## config.mk

```make
export PLATFORM = ihp-sg13g2
export DESIGN_NAME = mul_seq_multi_flat
export DESIGN_NICKNAME = d
export VERILOG_FILES = /design/src/rtl/mul_seq_multi_if.sv /design/src/rtl/mul_seq_multi.sv /design/src/flat_wrapper.sv
export SDC_FILE = /design/constraint.sdc
export NUM_CORES = 2
export LEC_CHECK = 0
export BUFFER_PORTS_ARGS = -buffer_cell sg13g2_buf_2
export CAP_MARGIN = 20
export CORE_UTILIZATION = 40
export CTS_CLUSTER_DIAMETER = 60
export CTS_CLUSTER_SIZE = 7
export DETAILED_ROUTE_END_ITERATION = 16
export GPL_TIMING_DRIVEN = 0
export SYNTH_ARGS = -nofsm -noshare
export SYNTH_HDL_FRONTEND = slang
export SYNTH_SLANG_ARGS = --single-unit
```

## constraint.sdc

```tcl
create_clock -name clk -period 7.8 [get_ports clk]
set_input_delay 1.17 -clock clk [delete_from_list [all_inputs] [get_ports clk]]
set_output_delay 1.17 -clock clk [all_outputs]
set_load 0.05 [all_outputs]
```

## src/rtl/mul_seq_multi_if.sv

```systemverilog
// Handshake and payload bundle for the iterative multiplier.
// The master drives operations in and consumes results; the slave is the multiplier.
interface mul_seq_multi_if #(
  parameter int unsigned WIDTH = 32,
  parameter int unsigned TAG_W = 5
);
  logic               flush;
  logic               in_valid;
  logic               in_ready;
  logic [1:0]         in_op;
  logic [WIDTH-1:0]   in_a;
  logic [WIDTH-1:0]   in_b;
  logic [TAG_W-1:0]   in_tag;
  logic               out_valid;
  logic               out_ready;
  logic [WIDTH-1:0]   out_result;
  logic [2*WIDTH-1:0] out_prod;
  logic [TAG_W-1:0]   out_tag;

  modport master (
    output flush, in_valid, in_op, in_a, in_b, in_tag, out_ready,
    input  in_ready, out_valid, out_result, out_prod, out_tag
  );

  modport slave (
    input  flush, in_valid, in_op, in_a, in_b, in_tag, out_ready,
    output in_ready, out_valid, out_result, out_prod, out_tag
  );
endinterface

```

## src/rtl/mul_seq_multi.sv

```systemverilog
// Iterative RV32M/RV64M multiplier: sign-magnitude operands, carry-save accumulation of
// PP_PER_CYC partial products per cycle. Define MUL_EARLY_OUT_EN to skip all-zero upper multiplier chunks.
module mul_seq_multi #(
  parameter int unsigned WIDTH      = 32,
  parameter int unsigned PP_PER_CYC = 8,
  parameter int unsigned TAG_W      = 5
) (
  input  logic          clk,
  input  logic          rst_n,
  mul_seq_multi_if.slave bus
);

  localparam int unsigned PW    = 2 * WIDTH;
  localparam int unsigned N     = WIDTH / PP_PER_CYC;
  localparam int unsigned CNT_W = $clog2(N + 1);

  localparam logic [1:0] S_IDLE = 2'd0;
  localparam logic [1:0] S_RUN  = 2'd1;
  localparam logic [1:0] S_DONE = 2'd2;

  localparam logic [1:0] OP_MUL    = 2'b00;
  localparam logic [1:0] OP_MULH   = 2'b01;
  localparam logic [1:0] OP_MULHSU = 2'b10;

  logic [1:0]       state, state_nxt;
  logic [CNT_W-1:0] cnt, cnt_nxt;
  logic [WIDTH-1:0] b_rem;
  logic [PW-1:0]    a_sh, sum_q, carry_q, sum_nxt, carry_nxt;
  logic             sgn_q;
  logic [1:0]       op_q;
  logic [TAG_W-1:0] tag_q;

  logic             out_valid_q;
  logic [WIDTH-1:0] out_result_q;
  logic [PW-1:0]    out_prod_q;
  logic [TAG_W-1:0] out_tag_q;

  logic             in_ready_c, accept_c, a_neg_c, b_neg_c, step_c, resolve_c;
  logic [WIDTH-1:0] a_mag_c, b_mag_c;
  logic [PW-1:0]    prod_mag_c, prod_c;

  // Flush beats handoff beats accept: nothing is taken while flush is high.
  assign in_ready_c = !bus.flush &&
                      ((state == S_IDLE) || ((state == S_DONE) && bus.out_ready));
  assign accept_c   = bus.in_valid && in_ready_c;

  assign a_neg_c = ((bus.in_op == OP_MULH) || (bus.in_op == OP_MULHSU)) && bus.in_a[WIDTH-1];
  assign b_neg_c = (bus.in_op == OP_MULH) && bus.in_b[WIDTH-1];
  assign a_mag_c = a_neg_c ? (~bus.in_a + WIDTH'(1)) : bus.in_a;
  assign b_mag_c = b_neg_c ? (~bus.in_b + WIDTH'(1)) : bus.in_b;

  // cnt counts absorbed chunks; cnt==N is the resolve cycle that enters DONE.
  assign step_c    = (state == S_RUN) && (cnt != CNT_W'(N));
  assign resolve_c = (state == S_RUN) && (cnt == CNT_W'(N));

`ifdef MUL_EARLY_OUT_EN
  assign cnt_nxt = ((b_rem >> PP_PER_CYC) == '0) ? CNT_W'(N) : (cnt + CNT_W'(1));
`else
  assign cnt_nxt = cnt + CNT_W'(1);
`endif

  // 3:2 compression of this cycle's partial products into the sum/carry pair.
  always_comb begin : csa
    logic [PW-1:0] pp;
    logic [PW-1:0] t;
    sum_nxt   = sum_q;
    carry_nxt = carry_q;
    pp        = '0;
    t         = '0;
    for (int j = 0; j < int'(PP_PER_CYC); j++) begin
      pp        = b_rem[j] ? (a_sh << j) : '0;
      t         = sum_nxt ^ carry_nxt ^ pp;
      carry_nxt = ((sum_nxt & carry_nxt) | (sum_nxt & pp) | (carry_nxt & pp)) << 1;
      sum_nxt   = t;
    end
  end

  assign prod_mag_c = sum_q + carry_q;
  assign prod_c     = sgn_q ? (~prod_mag_c + PW'(1)) : prod_mag_c;

  always_comb begin
    state_nxt = state;
    case (state)
      S_IDLE:  if (accept_c) state_nxt = S_RUN;
      S_RUN:   if (resolve_c) state_nxt = S_DONE;
      S_DONE:  if (bus.out_ready) state_nxt = accept_c ? S_RUN : S_IDLE;
      default: state_nxt = S_IDLE;
    endcase
    if (bus.flush) state_nxt = S_IDLE;
  end

  always_ff @(posedge clk or negedge rst_n) begin
    if (!rst_n) state <= S_IDLE;
    else        state <= state_nxt;
  end

  always_ff @(posedge clk or negedge rst_n) begin
    if (!rst_n) begin
      cnt          <= '0;
      b_rem        <= '0;
      a_sh         <= '0;
      sum_q        <= '0;
      carry_q      <= '0;
      sgn_q        <= 1'b0;
      op_q         <= '0;
      tag_q        <= '0;
      out_valid_q  <= 1'b0;
      out_result_q <= '0;
      out_prod_q   <= '0;
      out_tag_q    <= '0;
    end else begin
      out_valid_q <= (state_nxt == S_DONE);
      if (accept_c) begin
        cnt     <= '0;
        a_sh    <= PW'(a_mag_c);
        b_rem   <= b_mag_c;
        sum_q   <= '0;
        carry_q <= '0;
        sgn_q   <= a_neg_c ^ b_neg_c;
        op_q    <= bus.in_op;
        tag_q   <= bus.in_tag;
      end else if (step_c) begin
        cnt     <= cnt_nxt;
        a_sh    <= a_sh << PP_PER_CYC;
        b_rem   <= b_rem >> PP_PER_CYC;
        sum_q   <= sum_nxt;
        carry_q <= carry_nxt;
      end
      if (resolve_c && !bus.flush) begin
        out_prod_q   <= prod_c;
        out_result_q <= (op_q == OP_MUL) ? prod_c[WIDTH-1:0] : prod_c[PW-1:WIDTH];
        out_tag_q    <= tag_q;
      end
    end
  end

  assign bus.in_ready   = in_ready_c;
  assign bus.out_valid  = out_valid_q;
  assign bus.out_result = out_result_q;
  assign bus.out_prod   = out_prod_q;
  assign bus.out_tag    = out_tag_q;

endmodule

```

## src/flat_wrapper.sv

```systemverilog
// flat-port wrapper written by rule: the top's interface ports become plain ports
module mul_seq_multi_flat 
#(
  parameter int unsigned WIDTH      = 32,
  parameter int unsigned PP_PER_CYC = 8,
  parameter int unsigned TAG_W      = 5
)
  (clk, rst_n, bus_flush, bus_in_valid, bus_in_op, bus_in_a, bus_in_b, bus_in_tag, bus_out_ready, bus_in_ready, bus_out_valid, bus_out_result, bus_out_prod, bus_out_tag);
  mul_seq_multi_if #(.WIDTH(WIDTH), .TAG_W(TAG_W)) bus_i ();
  input  logic clk;
  input  logic rst_n;
  input wire logic [$bits(bus_i.flush)-1:0] bus_flush;
  input wire logic [$bits(bus_i.in_valid)-1:0] bus_in_valid;
  input wire logic [$bits(bus_i.in_op)-1:0] bus_in_op;
  input wire logic [$bits(bus_i.in_a)-1:0] bus_in_a;
  input wire logic [$bits(bus_i.in_b)-1:0] bus_in_b;
  input wire logic [$bits(bus_i.in_tag)-1:0] bus_in_tag;
  input wire logic [$bits(bus_i.out_ready)-1:0] bus_out_ready;
  output wire logic [$bits(bus_i.in_ready)-1:0] bus_in_ready;
  output wire logic [$bits(bus_i.out_valid)-1:0] bus_out_valid;
  output wire logic [$bits(bus_i.out_result)-1:0] bus_out_result;
  output wire logic [$bits(bus_i.out_prod)-1:0] bus_out_prod;
  output wire logic [$bits(bus_i.out_tag)-1:0] bus_out_tag;
  assign bus_i.flush = bus_flush;
  assign bus_i.in_valid = bus_in_valid;
  assign bus_i.in_op = bus_in_op;
  assign bus_i.in_a = bus_in_a;
  assign bus_i.in_b = bus_in_b;
  assign bus_i.in_tag = bus_in_tag;
  assign bus_i.out_ready = bus_out_ready;
  assign bus_in_ready = bus_i.in_ready;
  assign bus_out_valid = bus_i.out_valid;
  assign bus_out_result = bus_i.out_result;
  assign bus_out_prod = bus_i.out_prod;
  assign bus_out_tag = bus_i.out_tag;
  mul_seq_multi #(.WIDTH(WIDTH), .PP_PER_CYC(PP_PER_CYC), .TAG_W(TAG_W)) u_core (.clk(clk), .rst_n(rst_n), .bus(bus_i));
endmodule
```

## ihp-sg13g2_excerpts/config.mk

```make
# From ihp-sg13g2/config.mk (excerpt)
# A value set with ?= is a default, which the design's own settings replace.
export DONT_USE_CELLS += \
sg13g2_lgcp_1 \
sg13g2_sighold \
sg13g2_slgcp_1 \
sg13g2_dfrbp_2
export MIN_ROUTING_LAYER    ?= Metal2
export MAX_ROUTING_LAYER    ?= Metal5
```

## ihp-sg13g2_excerpts/tech.lef

```lef
# From ihp-sg13g2/lef/sg13g2_tech.lef (excerpt)
LAYER Metal2
  TYPE ROUTING ;
  DIRECTION VERTICAL ;
  PITCH 0.48 ;
  WIDTH 0.20 ;
END Metal2
LAYER Metal3
  TYPE ROUTING ;
  DIRECTION HORIZONTAL ;
  PITCH 0.42 ;
  WIDTH 0.20 ;
END Metal3
LAYER Metal4
  TYPE ROUTING ;
  DIRECTION VERTICAL ;
  PITCH 0.48 ;
  WIDTH 0.20 ;
END Metal4
LAYER Metal5
  TYPE ROUTING ;
  DIRECTION HORIZONTAL ;
  PITCH 0.42 ;
  WIDTH 0.20 ;
END Metal5
# From ihp-sg13g2/lef/sg13g2_stdcell.lef (excerpt)
SITE CoreSite
  CLASS CORE ;
  SIZE 0.48 BY 3.78 ;
END CoreSite
```

## ihp-sg13g2_excerpts/setRC.tcl

```tcl
# From ihp-sg13g2/setRC.tcl (excerpt)
# kohm/um and pF/um, for estimates until the routed wires are extracted.
set_layer_rc -layer Metal2 -resistance 2.53519E-03 -capacitance 1.69121E-04
set_layer_rc -layer Metal3 -resistance 1.54329E-03 -capacitance 1.82832E-04
set_layer_rc -layer Metal4 -resistance 6.31424E-04 -capacitance 1.66454E-04
set_layer_rc -layer Metal5 -resistance 6.84051E-04 -capacitance 8.57431E-05
set_wire_rc -signal -resistance 2.07259E-03 -capacitance 1.73072E-04
set_wire_rc -clock -resistance 2.48603E-03 -capacitance 1.44812E-04
```

## ihp-sg13g2_excerpts/cells.lib

```liberty
/* Excerpt of the cell library that the flow read, with its values unchanged. It holds, for a
   selection of cell families, the type with the most total area after synthesis. It also covers
   part of the worst setup path after synthesis. Some of that path's arcs have their delay table,
   with only the index points near the path's slews and loads. Further tables are examples, with
   their first few index points only. Other cells, attributes and tables are omitted. */
/* ihp-sg13g2/lib/sg13g2_stdcell_typ_1p20V_25C.lib */
library (sg13g2_stdcell_typ_1p20V_25C) {
  delay_model : table_lookup;
  capacitive_load_unit (1,pf);
  leakage_power_unit : "1pW";
  time_unit : "1ns";
  voltage_unit : "1V";
  input_threshold_pct_fall : 50;
  input_threshold_pct_rise : 50;
  nom_temperature : 25;
  nom_voltage : 1.2;
  output_threshold_pct_fall : 50;
  output_threshold_pct_rise : 50;
  slew_lower_threshold_pct_fall : 20;
  slew_lower_threshold_pct_rise : 20;
  slew_upper_threshold_pct_fall : 80;
  slew_upper_threshold_pct_rise : 80;
  operating_conditions (sg13g2_stdcell_typ_1p20V_25C) {
    process : 1;
    temperature : 25;
    voltage : 1.2;
  }
  lu_table_template (TIMING_DELAY_7x7ds1) {
    variable_1 : input_net_transition;
    variable_2 : total_output_net_capacitance;
  }
  power_lut_template (passive_POWER_7x1ds1) {
    variable_1 : input_transition_time;
  }
  cell (sg13g2_and2_1) {
    area : 9.072;
    pin (X) {
      direction : "output";
      function : "(A*B)";
      max_capacitance : 0.3;
      timing () {
        related_pin : "A";
        timing_sense : positive_unate;
        timing_type : combinational;
        cell_fall (TIMING_DELAY_7x7ds1) {
          index_1 ("0.0186, 0.0966, 0.174");
          index_2 ("0.001, 0.0234");
          values ( \
            "0.0563805, 0.112298", \
            "0.0899375, 0.147249", \
            "0.110853, 0.169767" \
          );
        }
      }
    }
    pin (A) {
      direction : "input";
      capacitance : 0.00254256;
    }
    pin (B) {
      direction : "input";
      capacitance : 0.00253612;
    }
  }
  cell (sg13g2_buf_1) {
    area : 7.2576;
    pin (X) {
      direction : "output";
      function : "A";
      max_capacitance : 0.3;
      timing () {
        related_pin : "A";
        timing_sense : positive_unate;
        timing_type : combinational;
        cell_fall (TIMING_DELAY_7x7ds1) {
          index_1 ("0.0186, 0.0966, 0.174");
          index_2 ("0.001, 0.0234");
          values ( \
            "0.0526983, 0.107891", \
            "0.0854813, 0.142136", \
            "0.105421, 0.163464" \
          );
        }
      }
    }
    pin (A) {
      direction : "input";
      capacitance : 0.00226339;
    }
  }
  cell (sg13g2_dfrbpq_1) {
    area : 48.9888;
    cell_leakage_power : 510.516;
    pin (Q) {
      direction : "output";
      function : "IQ";
      max_capacitance : 0.3;
    }
    pin (CLK) {
      direction : "input";
      capacitance : 0.00276968;
      internal_power () {
        rise_power (passive_POWER_7x1ds1) {
          index_1 ("0.0186, 0.0966, 0.174");
          values ( \
            "0.0110468, 0.0106605, 0.0106869" \
          );
        }
      }
    }
    pin (D) {
      direction : "input";
      capacitance : 0.00141962;
    }
    pin (RESET_B) {
      direction : "input";
      capacitance : 0.00508666;
    }
    ff (IQ,IQN) {
      clear : "RESET_B'";
      clocked_on : "CLK";
      next_state : "D";
    }
  }
  cell (sg13g2_nand2_1) {
    area : 7.2576;
    cell_leakage_power : 81.2456;
    pin (Y) {
      direction : "output";
      function : "!(A*B)";
      max_capacitance : 0.3;
    }
    pin (A) {
      direction : "input";
      capacitance : 0.00288593;
    }
    pin (B) {
      direction : "input";
      capacitance : 0.00297812;
    }
  }
  cell (sg13g2_nor4_1) {
    area : 10.8864;
    pin (Y) {
      direction : "output";
      function : "!(A+B+C+D)";
      max_capacitance : 0.3;
      timing () {
        related_pin : "C";
        timing_sense : negative_unate;
        timing_type : combinational;
        cell_rise (TIMING_DELAY_7x7ds1) {
          index_1 ("0.0186, 0.0966");
          index_2 ("0.001, 0.0234, 0.039");
          values ( \
            "0.0976314, 0.364548, 0.54786", \
            "0.121566, 0.390387, 0.574334" \
          );
        }
      }
    }
    pin (A) {
      direction : "input";
      capacitance : 0.00298675;
    }
    pin (B) {
      direction : "input";
      capacitance : 0.003003;
    }
    pin (C) {
      direction : "input";
      capacitance : 0.00297233;
    }
    pin (D) {
      direction : "input";
      capacitance : 0.00283259;
    }
  }
  cell (sg13g2_or3_1) {
    area : 12.7008;
    pin (X) {
      direction : "output";
      function : "(A+B+C)";
      max_capacitance : 0.3;
      timing () {
        related_pin : "C";
        timing_sense : positive_unate;
        timing_type : combinational;
        cell_fall (TIMING_DELAY_7x7ds1) {
          index_1 ("0.0186, 0.0966, 0.174");
          index_2 ("0.001, 0.0234");
          values ( \
            "0.11264, 0.18736", \
            "0.141305, 0.216676", \
            "0.164365, 0.241043" \
          );
        }
      }
    }
    pin (A) {
      direction : "input";
      capacitance : 0.00259423;
    }
    pin (B) {
      direction : "input";
      capacitance : 0.00252763;
    }
    pin (C) {
      direction : "input";
      capacitance : 0.00240308;
    }
  }
  cell (sg13g2_xnor2_1) {
    area : 14.5152;
    cell_leakage_power : 194.767;
    pin (Y) {
      direction : "output";
      function : "!(A^B)";
      max_capacitance : 0.3;
    }
    pin (A) {
      direction : "input";
      capacitance : 0.00562179;
    }
    pin (B) {
      direction : "input";
      capacitance : 0.00508831;
    }
  }
}
```

=== After elaboration in Yosys (flattened, before gate mapping) ===
Index checks and enable logic that the tools add are counted.

* Register bits after elaboration: 339
* Bits in latches: 0
* Bits in writable memories: 0
* ROM bits: 0
* Bits of input ports: 76
* Output and inout bits: 103
* Word-level logic and storage cells: 127
* Memories kept: 0

* $add $sub $neg: 5
* Multiply operators: 0
* Divide/modulo/power cells: 0
* Order comparisons: 0
* Equal/unequal tests: 7
* Shifts and indexed selects: 0
* Multiplexer cells: 28
* Bitwise logic cells: 60
* Reduce and logical (&&, ||, !) cells: 14

{| class="wikitable"
|+ Operators with widths
! cell !! count
|-
| 63-bit bitwise AND || 24
|-
| 64-bit XOR || 16
|-
| 63-bit bitwise OR || 16
|-
| 64-bit two-way mux || 15
|-
| 32-bit two-way mux || 5
|-
| 32-bit by 1-bit adder with 32-bit output (second input constant) || 2
|-
| 64-bit by 1-bit adder with 64-bit output (second input constant) || 1
|-
| 64-bit adder || 1
|-
| 32-bit inverter || 2
|-
| 64-bit inverter || 1
|-
| 1-bit logical AND || 8
|-
| 2-bit two-way mux || 4
|-
| 2-bit equality test (second input constant) || 3
|-
| 3-bit two-way mux || 2
|-
| 2-bit one-hot mux with 3 select lines || 1
|-
| 2-bit by 1-bit equality test with 1-bit output (second input constant) || 2
|-
| 2-bit zero test || 2
|-
| 3-bit by 1-bit adder with 3-bit output (second input constant) || 1
|-
| 3-bit equality test (second input constant) || 1
|-
| 3-bit != test (second input constant) || 1
|-
| 1-bit logical OR || 2
|-
| 2-bit nonzero test || 1
|-
| 1-bit zero test || 1
|-
| 1-bit two-way mux || 1
|-
| 1-bit XOR || 1
|}

=== Depth between registers and ports, before layout ===
* Depth in word-level cells: 27
* Depth in mapped cells: 26
* Depth with buffers taken out: 17

=== Worst setup path before layout ===
OpenSTA, ideal clock, no wires.

* Path type: in2reg
* Start point: input port bus_in_a[1]
* End point: register u_core.a_sh[30]
* Data arrival time: 3.508 ns
* Path slack: 4.163 ns
* Cell stages on the path: 21
* Cells stage by stage: buf_1 > nor4_1 > and4_1 > buf_1 > nand2_1 > or4_1 > nor2_1 > nand2b_1 > nor3_1 > nand2b_1 > nor3_1 > nand2b_1 > or2_1 > buf_1 > or3_1 > buf_1 > nor4_1 > nand2b_1 > and2_1 > xnor2_1 > o21ai_1

* Word-level cells in the longest chain between the ends: 4

{| class="wikitable"
|+ RTL lines
! item !! RTL line !! source
|-
| start, declared || flat_wrapper.sv:15 || <nowiki>input wire logic [$bits(bus_i.in_a)-1:0] bus_in_a;</nowiki>
|-
| 32-bit inverter || mul_seq_multi.sv:49 || <nowiki>assign a_mag_c = a_neg_c ? (~bus.in_a + WIDTH'(1)) : bus.in_a;</nowiki>
|-
| 32-bit by 1-bit adder with 32-bit output || mul_seq_multi.sv:49 ||
|-
| 32-bit two-way mux || mul_seq_multi.sv:49 ||
|-
| 64-bit two-way mux || mul_seq_multi.sv:113 || <nowiki>if (accept_c) begin</nowiki>
|-
| end signal, assigned || mul_seq_multi.sv:115 || <nowiki>a_sh <= PW'(a_mag_c);</nowiki>
|-
| end signal, assigned || mul_seq_multi.sv:124 || <nowiki>a_sh <= a_sh << PP_PER_CYC;</nowiki>
|-
| end, declared || mul_seq_multi.sv:28 || <nowiki>logic [PW-1:0] a_sh, sum_q, carry_q, sum_nxt, carry_nxt;</nowiki>
|}

No other way between the ends.
A chain may end at the register's enable or synchronous reset.

=== Worst setup path in the final report ===
* Start point: register u_core.b_rem[1]
* End point: register u_core.sum_q[52]

* Word-level cells in the longest chain between the ends: 23
* Elaborated cells between the ends (all ways): 45
* Those cells by class: mux: 3; bitwise: 42

{| class="wikitable"
|+ RTL lines
! item !! RTL line !! source
|-
| start, declared || mul_seq_multi.sv:27 || <nowiki>logic [WIDTH-1:0] b_rem;</nowiki>
|-
| start signal, assigned || mul_seq_multi.sv:116 || <nowiki>b_rem <= b_mag_c;</nowiki>
|-
| start signal, assigned || mul_seq_multi.sv:125 || <nowiki>b_rem <= b_rem >> PP_PER_CYC;</nowiki>
|-
| 64-bit two-way mux * || mul_seq_multi.sv:71 || <nowiki>pp = b_rem[j] ? (a_sh << j) : '0;</nowiki>
|-
| 63-bit bitwise AND || mul_seq_multi.sv:73 || <nowiki>carry_nxt = ((sum_nxt & carry_nxt) | (sum_nxt & pp) | (carry_nxt & pp)) << 1;</nowiki>
|-
| 63-bit bitwise OR (2 in a row) || mul_seq_multi.sv:73 ||
|-
| 63-bit bitwise AND || mul_seq_multi.sv:73 ||
|-
| 63-bit bitwise OR (2 in a row) || mul_seq_multi.sv:73 ||
|-
| 63-bit bitwise AND || mul_seq_multi.sv:73 ||
|-
| 63-bit bitwise OR (2 in a row) || mul_seq_multi.sv:73 ||
|-
| 63-bit bitwise AND || mul_seq_multi.sv:73 ||
|-
| 63-bit bitwise OR (2 in a row) || mul_seq_multi.sv:73 ||
|-
| 63-bit bitwise AND || mul_seq_multi.sv:73 ||
|-
| 63-bit bitwise OR (2 in a row) || mul_seq_multi.sv:73 ||
|-
| 63-bit bitwise AND || mul_seq_multi.sv:73 ||
|-
| 63-bit bitwise OR (2 in a row) || mul_seq_multi.sv:73 ||
|-
| 64-bit XOR * (2 in a row) || mul_seq_multi.sv:72 || <nowiki>t = sum_nxt ^ carry_nxt ^ pp;</nowiki>
|-
| 64-bit two-way mux * || mul_seq_multi.sv:122 || <nowiki>end else if (step_c) begin</nowiki>
|-
| 64-bit two-way mux * || mul_seq_multi.sv:113 ||
|-
| end signal, assigned || mul_seq_multi.sv:126 || <nowiki>sum_q <= sum_nxt;</nowiki>
|-
| end, declared || mul_seq_multi.sv:28 ||
|}

Mark *: on every way between the ends. The rest lies on a longest branch, timed or not. The select of a mux whose other input is x is not followed.

=== Cells and area after synthesis, for the excerpt's cell types ===
{| class="wikitable"
|+ Instances and area
! cell type !! count !! area of all instances (sq um)
|-
| dfrbpq_1 || 330 || 16166.3
|-
| xnor2_1 || 625 || 9072.0
|-
| nand2_1 || 987 || 7163.3
|-
| buf_1 || 631 || 4579.5
|-
| and2_1 || 168 || 1524.1
|-
| nor4_1 || 50 || 544.3
|-
| or3_1 || 19 || 241.3
|-
| types not in the excerpt (29) || 3596 || 36340.3
|-
| total || 6406 || 75631.1
|}

=== Cell delays on the worst setup path before layout ===
OpenSTA, ideal clock, no wires.

* Path type: in2reg
* Input arrival: 1.1700 ns

{| class="wikitable"
|+ Arcs
! cell type !! arc !! edges !! slew at the input (ns) !! fanout !! output load (pF) !! cell delay (ns)
|-
| buf_1 || A to X || fall to fall || 0.0000 || 4 || 0.0150 || 0.0792
|-
| nor4_1 || A to Y || fall to rise || 0.0550 || 3 || 0.0082 || 0.2130
|-
| and4_1 || D to X || rise to rise || 0.1974 || 1 || 0.0023 || 0.1978
|-
| buf_1 || A to X || rise to rise || 0.0378 || 3 || 0.0091 || 0.0816
|-
| nand2_1 || A to Y || rise to fall || 0.0474 || 4 || 0.0111 || 0.0841
|-
| or4_1 || D to X || fall to fall || 0.0829 || 2 || 0.0057 || 0.1802
|-
| nor2_1 || B to Y || fall to rise || 0.0507 || 2 || 0.0062 || 0.0765
|-
| nand2b_1 || B to Y || rise to fall || 0.0742 || 3 || 0.0088 || 0.0906
|-
| nor3_1 || C to Y || fall to rise || 0.0690 || 2 || 0.0062 || 0.1180
|-
| nand2b_1 || B to Y || rise to fall || 0.1218 || 3 || 0.0088 || 0.1050
|-
| nor3_1 || C to Y || fall to rise || 0.0741 || 2 || 0.0062 || 0.1197
|-
| nand2b_1 || B to Y || rise to fall || 0.1224 || 2 || 0.0051 || 0.0864
|-
| or2_1 || B to X || fall to fall || 0.0545 || 1 || 0.0022 || 0.1043
|-
| buf_1 || A to X || fall to fall || 0.0264 || 3 || 0.0083 || 0.0740
|-
| or3_1 || C to X || fall to fall || 0.0358 || 1 || 0.0022 || 0.1231
|-
| buf_1 || A to X || fall to fall || 0.0321 || 5 || 0.0153 || 0.0937
|-
| nor4_1 || C to Y || fall to rise || 0.0563 || 2 || 0.0062 || 0.1708
|-
| nand2b_1 || B to Y || rise to fall || 0.1664 || 2 || 0.0057 || 0.0995
|-
| and2_1 || A to X || fall to fall || 0.0631 || 1 || 0.0051 || 0.0858
|-
| xnor2_1 || B to Y || fall to fall || 0.0287 || 1 || 0.0032 || 0.0849
|-
| o21ai_1 || A2 to Y || fall to rise || 0.0409 || 1 || 0.0014 || 0.0698
|}

* Data arrival time: 3.5082 ns
* Data required time: 7.6716 ns
* Path slack: 4.1635 ns

==> flow_metrics.py <==
metrics = {
    "status": {
        "run_status": "finished with violations",
        "violations": "max-fanout violations",
    },
    "worst_setup_path": {
        "cp.arrival_ns": 5.61,
        "cp-start-kind": "register",
        "rr_endpoint": "u_core.sum_q[52]$_DFFE_PN0P_",
        "worstSetupEndpointType": "register",
        "crit_start": "u_core.b_rem[1]$_DFFE_PN0P_",
        "critPathSlowestCell": "buf_1",
        "path_max_fanout": 8,
        "r2r_setup_slack_ns": 2.41,
        "r2r_start": "u_core.b_rem[1]$_DFFE_PN0P_",
        "path_class": "register to register",
        "r2r_cells": 26,
        "crit_path_max_incr_delay_ns": 0.40,
        "required_ns": 8.02,
    },
    "power_and_ir_drop": {
        "p_leak_nw": 6790,
        "ir_drop_v": 0.00844,
        "p_per_area_nw_per_um2": 198,
    },
    "synthesis": {
        "syn_area_sq_um": 75600,
        "ys_types": 36,
        "synth_comb_area_leader": "simple AND/OR/NAND/NOR gates",
        "synth_most_common_cell": "nand2_1",
        "yosysSeqAreaShare": 0.214,
        "synth.top_cells.by_count": "987 x nand2_1, 652 x o21ai_1, 631 x buf_1",
        "synth_top_area_frac": 0.214,
        "syn-num-nets": 6482,
        "synth_xor_area_frac": 0.182,
        "netlist_instances": 6406,
        "yosys.area_share.simple": 0.258,
        "synth-compound-area-share": 0.234,
        "ys_seq_elements": 330,
        "muxShareOfSynthArea": 0.0151,
        "avgSynthCellArea_sq_um": 11.8,
        "ys_warn_count": 1,
        "ys.flop_type": "dfrbpq_1",
        "yosys.area.top_type": "dfrbpq_1",
        "netlist_top_cells_area": "dfrbpq_1 21%, xnor2_1 12%, nand2_1 9.5%",
    },
    "placed_design": {
        "gp_congestion": 0.545,
        "pre_cts_slack_ns": 2.73,
        "portBuffers": 170,
        "hpwlAfterDp_microns": 225000,
        "place_area_sq_um": 80100,
        "dpl.cell_count": 6977,
    },
    "flow_run": {
        "maxCapViolCount": 0,
    },
    "floorplan": {
        "die-area_sq_um": 221000,
        "core_sq_um": 187000,
        "num_io_pins": 179,
        "start_util": 0.404,
        "die_x_microns": 470,
        "die_y_microns": 470,
        "nWellTaps": 0,
        "row_count": 114,
    },
    "clocking": {
        "cts_max_path_buffers": 3,
        "cts.sinks": 330,
        "cts-buffers-inserted": 81,
        "clk_latency_ns": 0.37,
        "clkTransAtPathRegs_ns": 0.02,
        "ctsHoldBuffers": 0,
        "cts-root-buf": "buf_16",
        "htreeDepth": 4,
        "cts_tree": "done",
        "post_cts_resized": 0,
        "cts_setup_buffers": 0,
    },
    "global_route": {
        "grt_antenna_before_repair": 4,
        "grt_pass1_wl_microns": 378000,
        "grt_max_degree": 17,
        "track_usage": 0.156,
        "grt_overflow": 0,
        "grt_pass1_vias": 45000,
    },
    "route": {
        "wl_metal2_microns": 109000,
        "viasPerCell": 6.98,
        "wl_metal4_microns": 36900,
        "drc": 0,
        "drtIter0Drc": 5012,
        "antenna_left": 0,
        "wl_per_cell_microns": 38.6,
        "first_pass_iters": 5,
        "vias": 49500,
        "route.metal3.wl_microns": 123000,
        "routed_wl_microns": 274000,
    },
    "timing": {
        "layout_min_cycle_time_ns": 5.39,
        "rsz0062_at_grt": "false",
        "hold_violations": 0,
        "drv_fanout": 1,
        "fin_ws_ns": 2.41,
        "final-setup-viol-count": 0,
        "finClkSkew_ns": 0.0536,
        "slew_viol_final": 0,
        "fin_tns_setup_ns": 0,
        "max_freq_mhz": 185,
        "worstMarginPinSlew_ns": 0.749,
        "slew_headroom": 0.701,
        "fin_crit_sh": 0.691,
    },
    "min_path": {
        "hold_start": "u_core.bus.out_prod[23]$_DFFE_PN0P_",
        "worst_hold_path.num_cells": 2,
        "hold_class": "register to register",
        "holdPathEnd": "u_core.bus.out_prod[23]$_DFFE_PN0P_",
    },
    "final_layout": {
        "final_cells": 7092,
        "syn_to_final_growth_pct": 11.4,
        "fin_area_sq_um": 84300,
        "post_route_cells_drive_above_1_share": 0.0619,
        "post-route-util": 0.450,
        "nNetsFinal": 7136,
    },
}
==> cells in the final DEF (no fill, tap or decap), drive strengths merged <==
cell type / Yosys / routed
a21o: 222 / 222
a21oi: 549 / 549
a221oi: 89 / 89
a22oi: 248 / 248
and2: 168 / 168
and3: 63 / 63
and4: 14 / 14
antennanp: 0 / 2
buf: 777 / 1437
dfrbpq: 330 / 330
inv: 186 / 210
mux2: 61 / 61
mux4: 1 / 1
nand2: 988 / 988
nand2b: 117 / 117
nand3: 115 / 115
nand3b: 21 / 21
nand4: 49 / 49
nor2: 414 / 414
nor2b: 118 / 118
nor3: 86 / 86
nor4: 58 / 58
o21ai: 652 / 652
or2: 102 / 102
or3: 19 / 19
or4: 10 / 10
xnor2: 625 / 625
xor2: 324 / 324
==> worst max path at each step <==
| stage | end | cells after the start | slack [ns] |
|---|---|---|---|
| 6_report | u_core.sum_q[52]$_DFFE_PN0P_ | 26 | 2.41 |
| 5_1_grt | u_core.sum_q[63]$_DFFE_PN0P_ | 26 | 2.30 |
| 4_1_cts | u_core.sum_q[63]$_DFFE_PN0P_ | 26 | 2.74 |
| 3_5_place_dp | u_core.sum_q[52]$_DFFE_PN0P_ | 26 | 2.73 |
| 3_3_place_gp | u_core.a_sh[20]$_DFFE_PN0P_ | 1 | 1.86 |
| 2_1_floorplan | u_core.a_sh[30]$_DFFE_PN0P_ | 21 | 4.16 |
==> kinds of logic (layout without fill, tap and decap cells) <==
logic type,Yosys count,after routing
multiplexers,62,62
flip-flops,330,330
buffers and inverters,963,1647
AO/OA/AOI/OAI,1760,1760
AND/OR/NAND/NOR,2342,2342
XOR/XNOR,949,949
other,0,2
==> registers in the layout, summed over array words and instances, names as in the netlist, 2 cells and up <==
| name | flops |
|---|---|
| u_core.bus.out_prod | 64 |
| u_core.op_q | 2 |
| u_core.bus.out_tag | 5 |
| u_core.sum_q | 64 |
| u_core.bus.out_result | 32 |
| u_core.a_sh | 64 |
| u_core.cnt | 3 |
| u_core.carry_q | 56 |
| u_core.tag_q | 5 |
| u_core.b_rem | 32 |
==> area by class of cell <==
cell class | instances | area, sq um
diodes | 2 | 10.9
plain buffers | 777 | 6290
clock buffers | 89 | 3950
clock inverters | 24 | 207
fillers | 11900 | 103000
inverters | 186 | 1010
multi-input cells | 5113 | 52200
flip-flops and latches | 330 | 16200
repair buffers | 571 | 4450
==> through the flow <==
stage | total power [mW] | hold slack [ns]
after global routing | 17.6 | 0.291
after global placement | 13.4 | 0.272
after detailed placement | 14.0 | 0.275
after CTS | 16.4 | 0.282
final | 16.7 | 0.278
after floorplan | 11.0 | 0.263
==> layer usage <==
metal	vias up	part of all wire	global-route usage
Metal5	-	0.017	0.00607
Metal2	22900	0.40	0.334
Metal1	22900	-	-
Metal4	290	0.13	0.0374
Metal3	3349	0.45	0.254
==> where the power goes <==
part           switching, mW  total [mW]  internal, mW
registers              0.107        3.02          2.91
logic                   7.11        11.3          4.19
clock network          0.735        2.38          1.64
==> worst max-delay path: cells and delay by family, from the launching register on <==
kind	cells	cell delay (ns)
DFF	1	0.17
buffers and inverters	12	3.10
xor gates and xnor gates	7	1.15
and+or+nand+nor	1	0.12
AOI/OAI and AO/OA	6	0.72
Power figures use the tool's default switching activity.
